<file path="config.mk">
export PLATFORM = asap7
export DESIGN_NAME = attractor_sweeper
export DESIGN_NICKNAME = d
export VERILOG_FILES = /design/src/rtl/attractor_sweeper.sv
export SDC_FILE = /design/constraint.sdc
export NUM_CORES = 1
export LEC_CHECK = 0
export BUFFER_PORTS_ARGS = -buffer_cell BUFx3_ASAP7_75t_R
export CAP_MARGIN = 30
export CORE_AREA = 1.2 1.2 15.2 11.9
export CORNER = BC
export DETAILED_ROUTE_END_ITERATION = 8
export DIE_AREA = 0 0 16.4 13.1
export PLACE_DENSITY = 0.77
export RECOVER_POWER = 25
export SLEW_MARGIN = 20
export SYNTH_ARGS = -nofsm -noshare
export SYNTH_HDL_FRONTEND = slang
export SYNTH_SLANG_ARGS = --single-unit
</file>
<file path="constraint.sdc">
# times in ps, capacitances in fF
create_clock -name i_clk -period 640 [get_ports i_clk]
set_input_delay 128 -clock i_clk [delete_from_list [all_inputs] [get_ports i_clk]]
set_output_delay 128 -clock i_clk [all_outputs]
set_load 1 [all_outputs]
</file>
<file path="src/rtl/attractor_sweeper.sv">
// attractor_sweeper
// Walks every initial state 0..2^WIDTH-1 through an external combinational
// gene network, finds the attractor reached from each one with Brent's
// algorithm and hands out one classified result per initial state over a
// valid/ready port.
//
// Build option: define ATTRACTOR_TRANSIENT_EN to also measure the transient
// length (steps from the initial state to the first attractor state) into
// o_res_mu. Without it the tail states are not built and o_res_mu reads 0.
//
// Reset: i_rst_n, asynchronous, active low; clears everything including an
// in-flight sweep, which does not resume afterwards.
//
// state      | meaning
// -----------+---------------------------------------------------------------
// S_IDLE     | waiting for i_start (ignored while o_busy is still high)
// S_LOAD     | seed tortoise/hare with the current initial state
// S_RUN      | one network step per cycle, Brent cycle search
// S_TAIL_ADV | (transient) hare walks len steps ahead of init
// S_TAIL_H   | (transient) advance hare one step
// S_TAIL_T   | (transient) advance tortoise one step, count mu, compare
// S_REPORT   | result held on the output until accepted

module attractor_sweeper #(
  parameter int WIDTH     = 8,
  parameter int MAX_STEPS = 1024,
  localparam int LW       = $clog2(MAX_STEPS + 1)
) (
  input  logic             i_clk,
  input  logic             i_rst_n,
  input  logic             i_start,
  output logic [WIDTH-1:0] o_net_state,
  input  logic [WIDTH-1:0] i_net_next,
  output logic             o_res_valid,
  input  logic             i_res_ready,
  output logic [WIDTH-1:0] o_res_init,
  output logic [1:0]       o_res_kind,
  output logic [LW-1:0]    o_res_len,
  output logic [LW-1:0]    o_res_mu,
  output logic             o_busy,
  output logic             o_done
);

  localparam logic [1:0] KIND_FIXED   = 2'd0;
  localparam logic [1:0] KIND_CYCLE   = 2'd1;
  localparam logic [1:0] KIND_TIMEOUT = 2'd2;
  localparam logic [WIDTH-1:0] INIT_LAST = {WIDTH{1'b1}};

  typedef enum logic [2:0] {
    S_IDLE     = 3'd0,
    S_LOAD     = 3'd1,
    S_RUN      = 3'd2,
    S_REPORT   = 3'd3
`ifdef ATTRACTOR_TRANSIENT_EN
    ,
    S_TAIL_ADV = 3'd4,
    S_TAIL_H   = 3'd5,
    S_TAIL_T   = 3'd6
`endif
  } state_t;

  state_t r_state;
  state_t w_state_nxt;

  logic [WIDTH-1:0] r_init;
  logic [WIDTH-1:0] r_tort;
  logic [WIDTH-1:0] r_hare;
  // power and lam carry one extra bit: power can reach 2^LW
  logic [LW:0]      r_power;
  logic [LW:0]      r_lam;
  logic [LW-1:0]    r_steps;
  logic [1:0]       r_kind;
  logic [LW-1:0]    r_len;
  logic             r_busy;
  logic             r_done;
`ifdef ATTRACTOR_TRANSIENT_EN
  logic [LW-1:0]    r_cnt;
  logic [LW-1:0]    r_mu;
`endif

  logic [LW:0]      w_lam_inc;
  logic [LW-1:0]    w_steps_inc;
  logic [LW-1:0]    w_len;
  logic             w_hit;
  logic             w_budget_out;
  logic             w_start_ok;
  logic             w_accept;
  logic             w_last;

  assign w_lam_inc    = r_lam + {{LW{1'b0}}, 1'b1};
  assign w_steps_inc  = r_steps + LW'(1);
  // lam' never exceeds the step count, so it always fits in LW bits
  assign w_len        = w_lam_inc[LW-1:0];
  assign w_hit        = (i_net_next == r_tort);
  assign w_budget_out = (w_steps_inc == LW'(MAX_STEPS));
  assign w_start_ok   = (r_state == S_IDLE) && i_start && !r_busy;
  assign w_accept     = (r_state == S_REPORT) && i_res_ready;
  assign w_last       = (r_init == INIT_LAST);

  // State register
  always_ff @(posedge i_clk or negedge i_rst_n) begin
    if (!i_rst_n) begin
      r_state <= S_IDLE;
    end else begin
      r_state <= w_state_nxt;
    end
  end

  // Next-state logic
  always_comb begin
    w_state_nxt = r_state;
    case (r_state)
      S_IDLE: begin
        if (w_start_ok) begin
          w_state_nxt = S_LOAD;
        end
      end
      S_LOAD: begin
        w_state_nxt = S_RUN;
      end
      S_RUN: begin
        if (w_hit) begin
`ifdef ATTRACTOR_TRANSIENT_EN
          w_state_nxt = S_TAIL_ADV;
`else
          w_state_nxt = S_REPORT;
`endif
        end else if (w_budget_out) begin
          w_state_nxt = S_REPORT;
        end
      end
`ifdef ATTRACTOR_TRANSIENT_EN
      S_TAIL_ADV: begin
        // last advance: new hare is on net_next, tortoise still at init
        if (r_cnt == LW'(1)) begin
          if (i_net_next == r_tort) begin
            w_state_nxt = S_REPORT;
          end else begin
            w_state_nxt = S_TAIL_H;
          end
        end
      end
      S_TAIL_H: begin
        w_state_nxt = S_TAIL_T;
      end
      S_TAIL_T: begin
        if (i_net_next == r_hare) begin
          w_state_nxt = S_REPORT;
        end else begin
          w_state_nxt = S_TAIL_H;
        end
      end
`endif
      S_REPORT: begin
        if (i_res_ready) begin
          w_state_nxt = w_last ? S_IDLE : S_LOAD;
        end
      end
      default: begin
        w_state_nxt = S_IDLE;
      end
    endcase
  end

  // Outputs: all taken from registers, so res_valid has no path from res_ready
  always_comb begin
    o_res_valid = (r_state == S_REPORT);
    o_res_init  = r_init;
    o_res_kind  = r_kind;
    o_res_len   = r_len;
    o_busy      = r_busy;
    o_done      = r_done;
`ifdef ATTRACTOR_TRANSIENT_EN
    o_res_mu    = r_mu;
    o_net_state = (r_state == S_TAIL_T) ? r_tort : r_hare;
`else
    o_res_mu    = '0;
    o_net_state = r_hare;
`endif
  end

  // Datapath: Brent search, result capture, sweep bookkeeping
  always_ff @(posedge i_clk or negedge i_rst_n) begin
    if (!i_rst_n) begin
      r_init  <= '0;
      r_tort  <= '0;
      r_hare  <= '0;
      r_power <= '0;
      r_lam   <= '0;
      r_steps <= '0;
      r_kind  <= KIND_FIXED;
      r_len   <= '0;
      r_busy  <= 1'b0;
      r_done  <= 1'b0;
`ifdef ATTRACTOR_TRANSIENT_EN
      r_cnt   <= '0;
      r_mu    <= '0;
`endif
    end else begin
      r_done <= 1'b0;
      // busy drops the cycle after the done pulse
      if (r_done) begin
        r_busy <= 1'b0;
      end
      case (r_state)
        S_IDLE: begin
          if (w_start_ok) begin
            r_busy <= 1'b1;
            r_init <= '0;
          end
        end
        S_LOAD: begin
          r_tort  <= r_init;
          r_hare  <= r_init;
          r_power <= {{LW{1'b0}}, 1'b1};
          r_lam   <= '0;
          r_steps <= '0;
        end
        S_RUN: begin
          r_steps <= w_steps_inc;
          if (w_hit) begin
            r_len  <= w_len;
            r_kind <= (w_len == LW'(1)) ? KIND_FIXED : KIND_CYCLE;
`ifdef ATTRACTOR_TRANSIENT_EN
            r_hare <= r_init;
            r_tort <= r_init;
            r_cnt  <= w_len;
            r_mu   <= '0;
`endif
          end else if (w_budget_out) begin
            r_kind <= KIND_TIMEOUT;
            r_len  <= '0;
`ifdef ATTRACTOR_TRANSIENT_EN
            r_mu   <= '0;
`endif
          end else begin
            r_hare <= i_net_next;
            if (w_lam_inc == r_power) begin
              r_tort  <= i_net_next;
              r_power <= {r_power[LW-1:0], 1'b0};
              r_lam   <= '0;
            end else begin
              r_lam   <= w_lam_inc;
            end
          end
        end
`ifdef ATTRACTOR_TRANSIENT_EN
        S_TAIL_ADV: begin
          r_hare <= i_net_next;
          r_cnt  <= r_cnt - LW'(1);
        end
        S_TAIL_H: begin
          r_hare <= i_net_next;
        end
        S_TAIL_T: begin
          r_tort <= i_net_next;
          r_mu   <= r_mu + LW'(1);
        end
`endif
        S_REPORT: begin
          if (w_accept) begin
            if (w_last) begin
              r_done <= 1'b1;
            end else begin
              r_init <= r_init + WIDTH'(1);
            end
          end
        end
        default: begin
        end
      endcase
    end
  end

endmodule

</file>
# Word-level counts from Yosys, hierarchy flattened
# Index checks and enable logic that the tools add are counted.
[classes] mux=37 n_addsub=3 reduce_logical=13 eq_ne=16
[ops] operator="12-bit two-way mux" n=6
[ops] operator="8-bit two-way mux" n=8
[ops] operator="12-bit one-hot mux with 2 select lines" n=2
[ops] operator="8-bit one-hot mux with 2 select lines" n=3
[ops] operator="11-bit two-way mux" n=2
[ops] operator="11-bit one-hot mux with 2 select lines" n=1
[ops] operator="12-bit by 1-bit adder with 12-bit output, second input constant" n=1
[ops] operator="12-bit == test" n=1
[ops] operator="3-bit two-way mux" n=4
[ops] operator="3-bit one-hot mux with 4 select lines" n=1
[ops] operator="11-bit by 1-bit adder with 11-bit output, second input constant" n=1
[ops] operator="11-bit by 1-bit == test with 1-bit output, second input constant" n=1
[ops] operator="11-bit == test, second input constant" n=1
[ops] operator="2-bit != test, second input constant" n=5
[ops] operator="8-bit by 1-bit adder with 8-bit output, second input constant" n=1
[ops] operator="8-bit == test" n=1
[ops] operator="8-bit == test, second input constant" n=1
[ops] operator="1-bit two-way mux" n=8
[ops] operator="4-bit AND reduction" n=2
[ops] operator="3-bit by 2-bit == test with 1-bit output, second input constant" n=2
[ops] operator="3-bit AND reduction" n=2
[ops] operator="2-bit nonzero test" n=3
[ops] operator="2-bit two-way mux" n=2
[ops] operator="2-bit by 1-bit != test with 1-bit output, second input constant" n=2
[ops] operator="6 further kinds" n=8
[word_totals] input_bits=12 word_cells=80 reg_bits=77 output_inout_bits=43

# Longest topological paths before layout
# Gate-level depths: netlist of the first run.
[logic_depth] depth_word=6 depth_mapped=11 depth_no_buf=6

# Least setup slack after synthesis of the first run
# No wires, ideal clock.
[synth_path] path_type="input to register" from="input port i_net_next[6]" to="register r_tort[2]" required_ps=625.1 setup_ps=14.9 path_slack_ps=328.0 arrival_ps=297.0 stages=7 path_cell_list="XOR2x2 -> AND4x1 -> AO221x1 -> BUFx2 -> AO221x1 -> OR5x1 -> AND4x1"
[synth_via] elab_chain_cells=3
[synth_lines] item="from (decl)" line="33" rtl="input logic [WIDTH-1:0] i_net_next,"
[synth_lines] item="8-bit == test" line="94" rtl="assign w_hit = (i_net_next == r_tort);"
[synth_lines] item="2-bit != test (no line)"
[synth_lines] item="4-bit AND reduction (no line)"
[synth_lines] item="to (signal assigned)" line="213" rtl="r_tort <= r_init;"
[synth_lines] item="to (signal assigned)" line="239" rtl="r_tort <= i_net_next;"
[synth_lines] item="to (decl)" line="66" rtl="logic [WIDTH-1:0] r_tort;"
# Every way passes these cells.
# A chain may end at the register's enable or synchronous reset.

# Final worst setup path of the first run
[layout_path] from="register r_lam[0]" to="register r_lam[1]"
[layout_via] elab_chain_cells=6
[layout_lines] item="from (decl)" line="70" rtl="logic [LW:0] r_lam;"
[layout_lines] item="from (signal assigned)" line="243" rtl="r_lam <= w_lam_inc;"
[layout_lines] item="12-bit by 1-bit adder with 12-bit output *" line="90" rtl="assign w_lam_inc = r_lam + {{LW{1'b0}}, 1'b1};"
[layout_lines] item="12-bit == test" line="238" rtl="if (w_lam_inc == r_power) begin"
[layout_lines] item="12-bit two-way mux *" line="238"
[layout_lines] item="12-bit two-way mux *" line="230" rtl="end else if (w_budget_out) begin"
[layout_lines] item="12-bit two-way mux *" line="221" rtl="if (w_hit) begin"
[layout_lines] item="12-bit one-hot mux with 2 select lines *" line="205" rtl="case (r_state)"
# Every way passes the cells marked *; elsewhere a longest branch is shown, timed or not. The select of a mux whose other input is x is not followed.

==> results of run 1 <==
worst paths after layout:
check / to / slack [ps]
max: r_lam[1] / 242
min: o_res_kind[1] / 40
max reg2reg: r_lam[1] / 242
min reg2reg: o_res_kind[1] / 40
max in group asynchronous: r_steps[4] / 436
min in group asynchronous: o_net_state[6] / 90
worst max-delay path: cells and delay by family (launching register included):
kind            cells  cell delay [ps]
simple gates        4              256
flops               1               69
compound gates      1               35
xor+xnor            1               23
cells in the mapped netlist:
cell type / instances / area [um^2]
AND2x2: 20 / 1.75
AND3x1: 46 / 4.02
AND4x1: 17 / 1.74
AND5x1: 2 / 0.233
AO211x2: 5 / 1.17
AO21x1: 35 / 3.06
AO221x1: 10 / 1.46
AO22x1: 1 / 0.131
AO31x2: 9 / 2.10
AO32x1: 17 / 1.98
AOI211x1: 2 / 0.350
AOI21x1: 10 / 1.17
AOI221x1: 1 / 0.204
BUFx2: 39 / 2.84
BUFx3: 8 / 0.700
BUFx4f: 1 / 0.117
BUFx6f: 4 / 0.583
DFFASRHQNx1: 76 / 28.8
INVx1: 76 / 3.32
MAJx2: 1 / 0.131
NAND2x1: 27 / 2.36
NAND3x1: 1 / 0.160
NOR2x1: 15 / 1.31
NOR3x1: 5 / 0.802
OA211x2: 10 / 1.17
OA21x2: 16 / 1.63
OA31x2: 14 / 3.06
OAI21x1: 16 / 1.87
OR2x2: 6 / 0.525
OR3x1: 25 / 2.19
OR3x2: 1 / 0.102
OR4x1: 11 / 1.12
OR5x1: 12 / 1.40
TIEHIx1: 1 / 0.0437
TIELOx1: 1 / 0.0437
XNOR2x2: 17 / 2.73
XOR2x2: 14 / 2.25
area by class of cell:
cell class	instances	area (um^2)
Multi-Input combinational cell	366	42.2
Clock buffer	12	1.56
Tap cell	78	2.27
Timing Repair Buffer	46	3.99
Sequential cell	76	28.8
Tie cell	87	3.81
Inverter	76	3.32
Clock inverter	4	0.350
Fill cell	752	60.4
where the power goes:
group	total [mW]	internal, mW	leakage [nW]	switching (mW)
logic	0.482	0.208	36.2	0.274
registers	0.248	0.196	8.09	0.0516
clock network	0.133	0.0654	1.55	0.0679
total	0.863	0.469	45.8	0.394
logic make-up (layout without fill, tap and decap cells):
family,after synthesis,in the layout,synth area share
fa+ha+maj,1,1,0.00167
other cells,2,87,0.00111
buf+inv,128,138,0.0962
simple gates,188,188,0.225
flops,76,76,0.366
compound gates,146,146,0.246
xor+xnor,31,31,0.0632
routing by layer:
layer	vias up	routed length (um)	global-route usage
M5	0	40	0.0198
M4	50	178	0.0233
M2	3306	595	0.223
M7	-	0	0
M1	2102	-	-
M3	371	784	0.180
M6	0	0	0
state kept, by name (all words and copies together), names as in the netlist, 2 cells and up:
signal / flops
r_state: 2
r_power: 12
r_steps: 11
o_res_init: 8
r_lam: 12
r_tort: 8
o_res_kind: 2
o_net_state: 8
o_res_len: 11
==> metrics.md, run 1 <==
| Metric | Value |
|---|---|
| R2r startpoint | `r_lam[0]` |
| Commonest cells after routing, fill and taps aside | `76 x INVx1, 76 x DFFASRHQNx1, 76 x TIEHIx1, 46 x AND3x1, 44 x BUFx3` |
| Setup Fix Bufs, Post-CTS | `0` |
| Grt ovf | `0` |
| Clock root cell | `BUFx4` |
| Post-Route Setup TNS | `0 ps` |
| ANT nets after route | `0` |
| I/O pin total | `55` |
| Vias in the first global route | `around 5,200` |
| Num CTS Buffers | `9` |
| Reg clk slew, reported paths | `just under 20 ps` |
| Via/cell ratio | `about 8` |
| Worst path slowest cell | `OR5x1` |
| Antenna diodes | `0` |
| WHS | `about 40 ps` |
| Final Hold Vio Count | `0` |
| WHS Path Cells | `1` |
| Pins Over Slew Limit | `0` |
| Hpwl dp | `1150 um` |
| Maximum VDD drop | `approximately 3.8 mV` |
| Most frequent cell on the critical path | `OR4x1` |
| Worst path max stage delay | `roughly 75 ps` |
| Routed wire length | `about 1600 um` |
| Post-synth cell types | `37` |
| CTS Hold Bufs | `0` |
| Core area | `around 150 um^2` |
| Synth Instances | `roughly 570` |
| Share of the core filled with cells | `0.588` |
| Critical Path End Type | `flip-flop` |
| Die Height | `approximately 13 um` |
| TritonCTS clock tree | `built` |
| Worst Hold Class | `flip-flop to flip-flop` |
| Clock Skews | `roughly 3.9 ps` |
| # rows | `39` |
| TritonRoute pass-1 iters | `4` |
| Placed insts | `between 700 and 800` |
| Die area | `approximately 210 um^2` |
| Fmax | `2510 MHz` |
| Tmin final | `398 ps` |
| Warning count from the yosys run | `1` |
| Crit path kind | `flip-flop to flip-flop` |
| R2R cell count | `6` |
| Crit path max fanout | `20` |
| CP Launch Point | `r_lam[0]` |
| Largest net degree at the start of global routing | `48` |
| Maxcap violations | `0` |
| Fraction of layout cells with a size suffix above 1 | `0.262` |
| Placed inst area | `~85 um^2` |
| Worst path required time | `around 700 ps` |
| Initial drt markers | `between 150 and 200` |
| Avg Cell Area, Syn | `0.137 um^2` |
| First-pass GRT wire length | `around 2600 um` |
| Die Wd | `around 16 um` |
| Leak pwr | `about 46 nW` |
| Routability cong. | `0.609` |
| GRT Util Overall | `0.0915` |
| Worst Setup Start Kind | `flip-flop` |
| Final nets | `between 600 and 700` |
| Seq cells post-synth | `76` |
| Total power | `around 0.86 mW` |
| CTS resizes | `0` |
| Synth-to-Final Area Change | `9.73%` |
| Total number of vias | `around 5,800` |
| Clock latency on the worst-skew pair | `roughly 50 ps` |
| CP arrival | `approximately 440 ps` |
| Finished Cell Area | `86.3 um^2` |
| Cell Area, Synth | `between 70 and 80 um^2` |
| Tcrit/Tclk final | `0.622` |
| Finished Layout Cells | `between 700 and 800` |
| Worst-margin pin slew | `173 ps` |
| Clock Sinks | `76` |
| Status | `finished clean` |
| Worst hold start | `o_res_kind[1]` |
| Final setup vio count | `0` |
| Crit path cell chain | `OR5x1 -> OR3x2 -> XOR2x2 -> OR4x1 -> OR4x1 -> OA211x2` |
| Routed length per instance | `2.15 um` |
| Clock buffer depth | `2` |
| Dpl ws | `approximately 240 ps` |
| Max_slew headroom | `0.460` |
| IO Port Bufs | `43` |
| Remaining DRCs | `0` |
| Pwr dens | `~10,000 nW/um^2` |
| Sequential share of the synthesized area | `0.366` |
| H-tree levels | `3` |
| RSZ-0062 raised after global routing | `false` |
| Setup ws final | `about 240 ps` |
| Initial core utilization | `0.536` |
No activity file was read; power rests on OpenSTA's default activity.
==> run 2, diff against run 1 <==
Settings changed: PLACE_DENSITY 0.77 to 0.8.
Clock period 640 ps to 319 ps, I/O delays scaled along.
==> run 2 against run 1 <==
Global-route usage rose by 0.11 points; power grew 120%; first-iteration DRC count rose by 12%; sequential cell count unchanged; register-to-register slack worse by 230 ps; setup slack worse by 230 ps; clock power is 88% higher; fmax is 31% higher; critical path depth unchanged; sequential power grew 100%; critical path type unchanged; critical endpoint unchanged; largest power group unchanged.
==> metrics.md, run 2 (synthesized netlist as in run 1, its figures left out) <==
| Metric | Value |
|---|---|
| P_int | `0.994 mW` |
| Hpwl dp | `1180 um` |
| Synth-to-Final Area Change | `11.5%` |
| Clock root cell | `BUFx4` |
| Largest net degree at the start of global routing | `44` |
| Commonest cells after routing, fill and taps aside | `76 x INVx1, 76 x DFFASRHQNx1, 76 x TIEHIx1, 62 x BUFx3, 46 x AND3x1` |
| CP arrival | `about 350 ps` |
| Worst-margin pin slew | `around 140 ps` |
| Critical Path End Type | `flip-flop` |
| IO Port Bufs | `43` |
| Maxcap violations | `0` |
| R2r startpoint | `r_lam[4]` |
| Placed insts | `about 750` |
| Worst r2r dst | `r_lam[1]` |
| Sequential Power Share | `0.268` |
| Clock Skews | `approximately 4.0 ps` |
| Num CTS Buffers | `9` |
| P_sw | `0.864 mW` |
| Clock Sinks | `76` |
| Final nets | `~700` |
| Final setup vio count | `0` |
| GRT Util Overall | `0.0926` |
| I/O pin total | `55` |
| Net switching fraction of the power | `0.465` |
| Post-Route Setup TNS | `0 ps` |
| Die area | `~210 um^2` |
| Fraction of layout cells with a size suffix above 1 | `0.283` |
| Gate power share | `0.598` |
| Clock power frac | `0.135` |
| Max_slew headroom | `0.548` |
| Setup Fix Bufs, Post-CTS | `0` |
| Die Wd | `about 16 um` |
| Via/cell ratio | `roughly 7.6` |
| Routability cong. | `around 0.60` |
| Reg clk slew, reported paths | `20 ps` |
| Worst path required time | `around 360 ps` |
| Status | `finished clean` |
| Total number of vias | `between 5,000 and 6,000` |
| Core area | `around 150 um^2` |
| Initial core utilization | `0.536` |
| Vias in the first global route | `5,379` |
| Clock latency on the worst-skew pair | `49 ps` |
| Antenna diodes | `0` |
| Crit path max fanout | `14` |
| Clock buffer depth | `2` |
| RSZ-0062 raised after global routing | `false` |
| Crit path cell chain | `OR5x2 -> OR3x2 -> XOR2x2 -> OR4x1 -> OR4x1 -> OA211x2` |
| Maximum VDD drop | `between 7 and 8 mV` |
| TritonRoute pass-1 iters | `4` |
| Most frequent cell on the critical path | `OR4x1` |
| CTS resizes | `0` |
| Final Hold Vio Count | `0` |
| TritonCTS clock tree | `built` |
| ANT nets after route | `0` |
| Worst path max stage delay | `roughly 61 ps` |
| # rows | `39` |
| Flop2flop setup slack | `16 ps` |
| Die Height | `~13 um` |
| Worst Setup Start Kind | `flip-flop` |
| Fmax | `3300 MHz` |
| Worst Hold Class | `primary input to asynchronous set/reset pin` |
| Routed length per instance | `~2.1 um` |
| Pins Over Slew Limit | `0` |
| Finished Layout Cells | `763` |
| Tmin final | `between 300 and 400 ps` |
| Crit path kind | `flip-flop to flip-flop` |
| First-pass GRT wire length | `between 2000 and 3000 um` |
| Initial drt markers | `~180` |
| Grt ovf | `0` |
| Routed wire length | `1620 um` |
| Pwr dens | `about 21,000 nW/um^2` |
| H-tree levels | `3` |
| CTS Hold Bufs | `0` |
| Regs by FF count | `r_lam: 12 flops, r_power: 12 flops` |
| Tcrit/Tclk final | `0.950` |
| Remaining DRCs | `0` |
| Leak pwr | `between 40 and 50 nW` |
| Worst path slowest cell | `OR5x2` |
| R2R cell count | `6` |
run 2: changes by cell type in the layout (fill, tap and decap cells not counted), sizes merged:
cell,change
BUF,+17
INV,+1
run 2: worst max path at each step:
stage,startpoint,depth (start not counted),to
floorplan,r_lam[3],10,r_power[10]
global placement,r_lam[4],6,r_lam[1]
detailed placement,r_lam[4],6,r_lam[1]
CTS,r_lam[4],6,r_lam[1]
global route,r_lam[4],6,r_lam[1]
finish,r_lam[4],6,r_lam[1]
run 2: cell type report:
| class | instances | area [um^2] |
|---|---|---|
| clock buffers | 11 | 1.33 |
| inverters | 76 | 3.32 |
| flip-flops and latches | 76 | 28.8 |
| tie cells | 87 | 3.81 |
| repair buffers | 64 | 5.57 |
| clock inverters | 5 | 0.408 |
| multi-input cells | 366 | 42.2 |
| fillers | 733 | 59.0 |
| well taps | 78 | 2.27 |
run 2: per-stage QoR:
stage / util / hold WS [ps] / setup WS [ps] / power [mW] / area (um^2)
finish: 0.598 / 30.8 / 15.9 / 1.86 / 87.7
global route: 0.598 / 30.1 / 11.3 / 1.92 / 87.7
CTS: 0.599 / 23.4 / 9.34 / 1.85 / 87.9
detailed placement: 0.588 / 40.9 / 13.2 / 1.61 / 86.2
global placement: 0.585 / 39.8 / 19.8 / 1.59 / 85.9
floorplan: - / 38.5 / 38.8 / 1.47 / 82.3
run 2: power by group through the flow:
stage          Combinational [mW]  Clock, mW  Sequential (mW)
3_3_place_gp                 1.08          0            0.503
6_report                     1.11      0.250            0.497
5_1_grt                      1.15      0.261            0.505
2_1_floorplan               0.989          0            0.480
3_5_place_dp                 1.10          0            0.504
4_1_cts                      1.10      0.251            0.497
run 2: per-layer routing:
layer,vias to the layer above,routed length [um],global-route usage
M2,3177,573,0.219
M5,2,50,0.0244
M3,452,783,0.180
M7,-,0,0
M1,2138,-,-
M6,0,0,0
M4,55,207,0.0302
run 2: worst max-delay path, delay by kind of cell (launching register included):
family	cells	cell delay, ps
AOI/OAI and AO/OA	1	35
xor gates and xnor gates	1	22
DFF	1	53
and+or+nand+nor	4	181
==> run 3, diff against run 2 <==
Settings changed: ABC_AREA set to 0, REMOVE_ABC_BUFFERS set to 1.
Clock period 319 ps to 244 ps, I/O delays scaled along.
==> run 3 against run 2 <==
The run now ends with negative setup slack unresolved; sequential cell count unchanged; clock skew down 0.85 ps; first-iteration DRC count up 2.8%; setup slack worse by 36 ps; utilization up 3.6 points; register-to-register slack worse by 36 ps; routed wire length up 3.5%; global-route usage up 0.50 points; critical path type unchanged; critical endpoint is now r_tort[3].
==> metrics.md, run 3 (synthesized netlist as in run 1, its figures left out) <==
| Metric | Value |
|---|---|
| Num CTS Buffers | `9` |
| CTS Hold Bufs | `0` |
| Worst r2r dst | `r_tort[3]` |
| Most common cell after layout, fill and taps aside | `BUFx3` |
| Crit path kind | `flip-flop to flip-flop` |
| Flop2flop setup slack | `-20 ps` |
| ANT nets after route | `0` |
| Worst path required time | `288 ps` |
| Leak pwr | `between 50 and 60 nW` |
| Clock root cell | `BUFx4` |
| Busiest layer in global routing | `M2` |
| Total number of vias | `6,018` |
| Initial drt markers | `181` |
| Grt M4 use | `0.0237` |
| GRT Util Overall | `0.0975` |
| Routed wire length | `1670 um` |
| Fraction of layout cells with a size suffix above 1 | `0.332` |
| Final setup vio count | `32` |
| TritonCTS clock tree | `built` |
| Maximum VDD drop | `approximately 12 mV` |
| TritonRoute pass-1 iters | `4` |
| WHS Path Cells | `3` |
| Worst Hold Class | `primary input to flip-flop` |
| Worst path slowest cell | `DFFASRHQNx1` |
| Commonest cells after routing, fill and taps aside | `104 x BUFx3, 76 x INVx1, 76 x DFFASRHQNx1, 76 x TIEHIx1, 46 x AND3x1` |
| Failing checks | `negative setup slack` |
| Synth-to-Final Area Change | `18.3%` |
| Antenna diodes | `0` |
| Vias in the first global route | `around 5,600` |
| Hold path endpoint | `o_done` |
| Core area | `147 um^2` |
| Reg clk slew, reported paths | `around 18 ps` |
| Fmax | `3790 MHz` |
| R2r startpoint | `r_lam[0]` |
| I/O pin total | `55` |
| Crit path max fanout | `18` |
| First-pass GRT wire length | `approximately 2700 um` |
| Critical Path End Type | `flip-flop` |
| Initial core utilization | `0.536` |
| Worst Setup Start Kind | `flip-flop` |
| Die area | `215 um^2` |
| Worst-margin pin slew | `slightly above 200 ps` |
| H-tree levels | `3` |
| Worst hold start | `i_res_ready` |
| Final Hold Vio Count | `0` |
| Pins Over Slew Limit | `0` |
| Maxcap violations | `0` |
| CP arrival | `308 ps` |
| Clock buffer depth | `2` |
| RSZ-0062 raised after global routing | `true` |
| Regs by FF count | `r_lam: 12 flops, r_power: 12 flops` |
| Post-Route Setup TNS | `-493 ps` |
| Final nets | `between 700 and 800` |
| WHS | `~20 ps` |
| Worst path max stage delay | `about 45 ps` |
| Grt ovf | `0` |
| Die Height | `between 10 and 15 um` |
| Die Wd | `about 16 um` |
| Setup ws final | `-19.7 ps` |
| Clock Skews | `just over 3 ps` |
| Status | `finished with violations` |
| Routability cong. | `0.573` |
| R2R cell count | `8` |
| Clock latency on the worst-skew pair | `~48 ps` |
| M2 Resource Use GR | `0.232` |
| Pwr dens | `around 28,000 nW/um^2` |
| CTS resizes | `0` |
| Remaining DRCs | `0` |
| Via/cell ratio | `7.38` |
| Routed length per instance | `~2.1 um` |
| Clock Sinks | `76` |
| M3 Track Usage GR | `0.200` |
| Hpwl dp | `1270 um` |
| Max_slew headroom | `0.370` |
| # rows | `39` |
| Largest net degree at the start of global routing | `52` |
| Crit path cell chain | `OR5x1 -> BUFx6f -> OA211x2 -> OR4x1 -> OR3x1 -> BUFx6f -> OR5x1 -> AND4x1` |
| IO Port Bufs | `43` |
| Tmin final | `about 260 ps` |
| Tcrit/Tclk final | `1.08` |
-- run 3: cell types whose count changed in the layout (fill, tap and decap cells not counted), sizes merged --
cell  before  now
INV       81   79
BUF       75  129
-- run 3: worst max-delay path by stage --
stage               slack (ps)           to        from
floorplan                 -125  r_power[11]  r_state[1]
global placement            -8    r_tort[6]    r_lam[4]
detailed placement         -13    r_tort[3]    r_lam[3]
CTS                        -16    r_tort[3]    r_lam[0]
global route               -23    r_tort[3]    r_lam[0]
finish                     -20    r_tort[3]    r_lam[0]
-- run 3: routing by layer --
metal	wire, um	vias up
M1	-	2243
M2	594	3261
M3	818	458
M4	218	56
M5	40	0
M6	0	0
M7	0	-
-- run 3: final cells by class --
type | instances | area, um^2
multi-input combinational | 366 | 42.2
clock inverter | 3 | 0.233
fill | 724 | 53.7
timing repair buffer | 117 | 10.9
tap | 78 | 2.27
inverter | 76 | 3.32
tie | 87 | 3.81
clock buffer | 12 | 1.50
sequential | 76 | 28.8
-- run 3: power breakdown --
part           switching (mW)  total [mW]  leakage [nW]  internal [mW]
sequential             0.0892       0.610          8.09          0.521
combinational           0.905        1.70          45.1          0.797
clock                   0.168       0.327          1.38          0.159
-- run 3: per-stage QoR --
step | util | power [mW] | instances | worst slack [ps] | area (um^2)
floorplan | - | 1.65 | 605 | -125 | 78.1
global placement | 0.621 | 2.27 | 798 | -8.07 | 91.1
detailed placement | 0.621 | 2.30 | 798 | -13.1 | 91.1
CTS | 0.634 | 2.63 | 815 | -16.1 | 93.0
global route | 0.634 | 2.73 | 815 | -23.3 | 93.0
finish | 0.634 | 2.64 | 815 | -19.7 | 93.0
-- run 3: worst max-delay path, delay by kind of cell, from the launching register on --
kind            cells  cell delay [ps]
compound gates      1               22
flops               1               45
buf+inv             2               40
simple gates        5              148
-- run 3: timing repair --
item                                    CTS  global route
setup buffers                             2             0
hold endpoints to repair                  0             0
endpoints found under the setup margin   32            32
pin swaps                                15             1
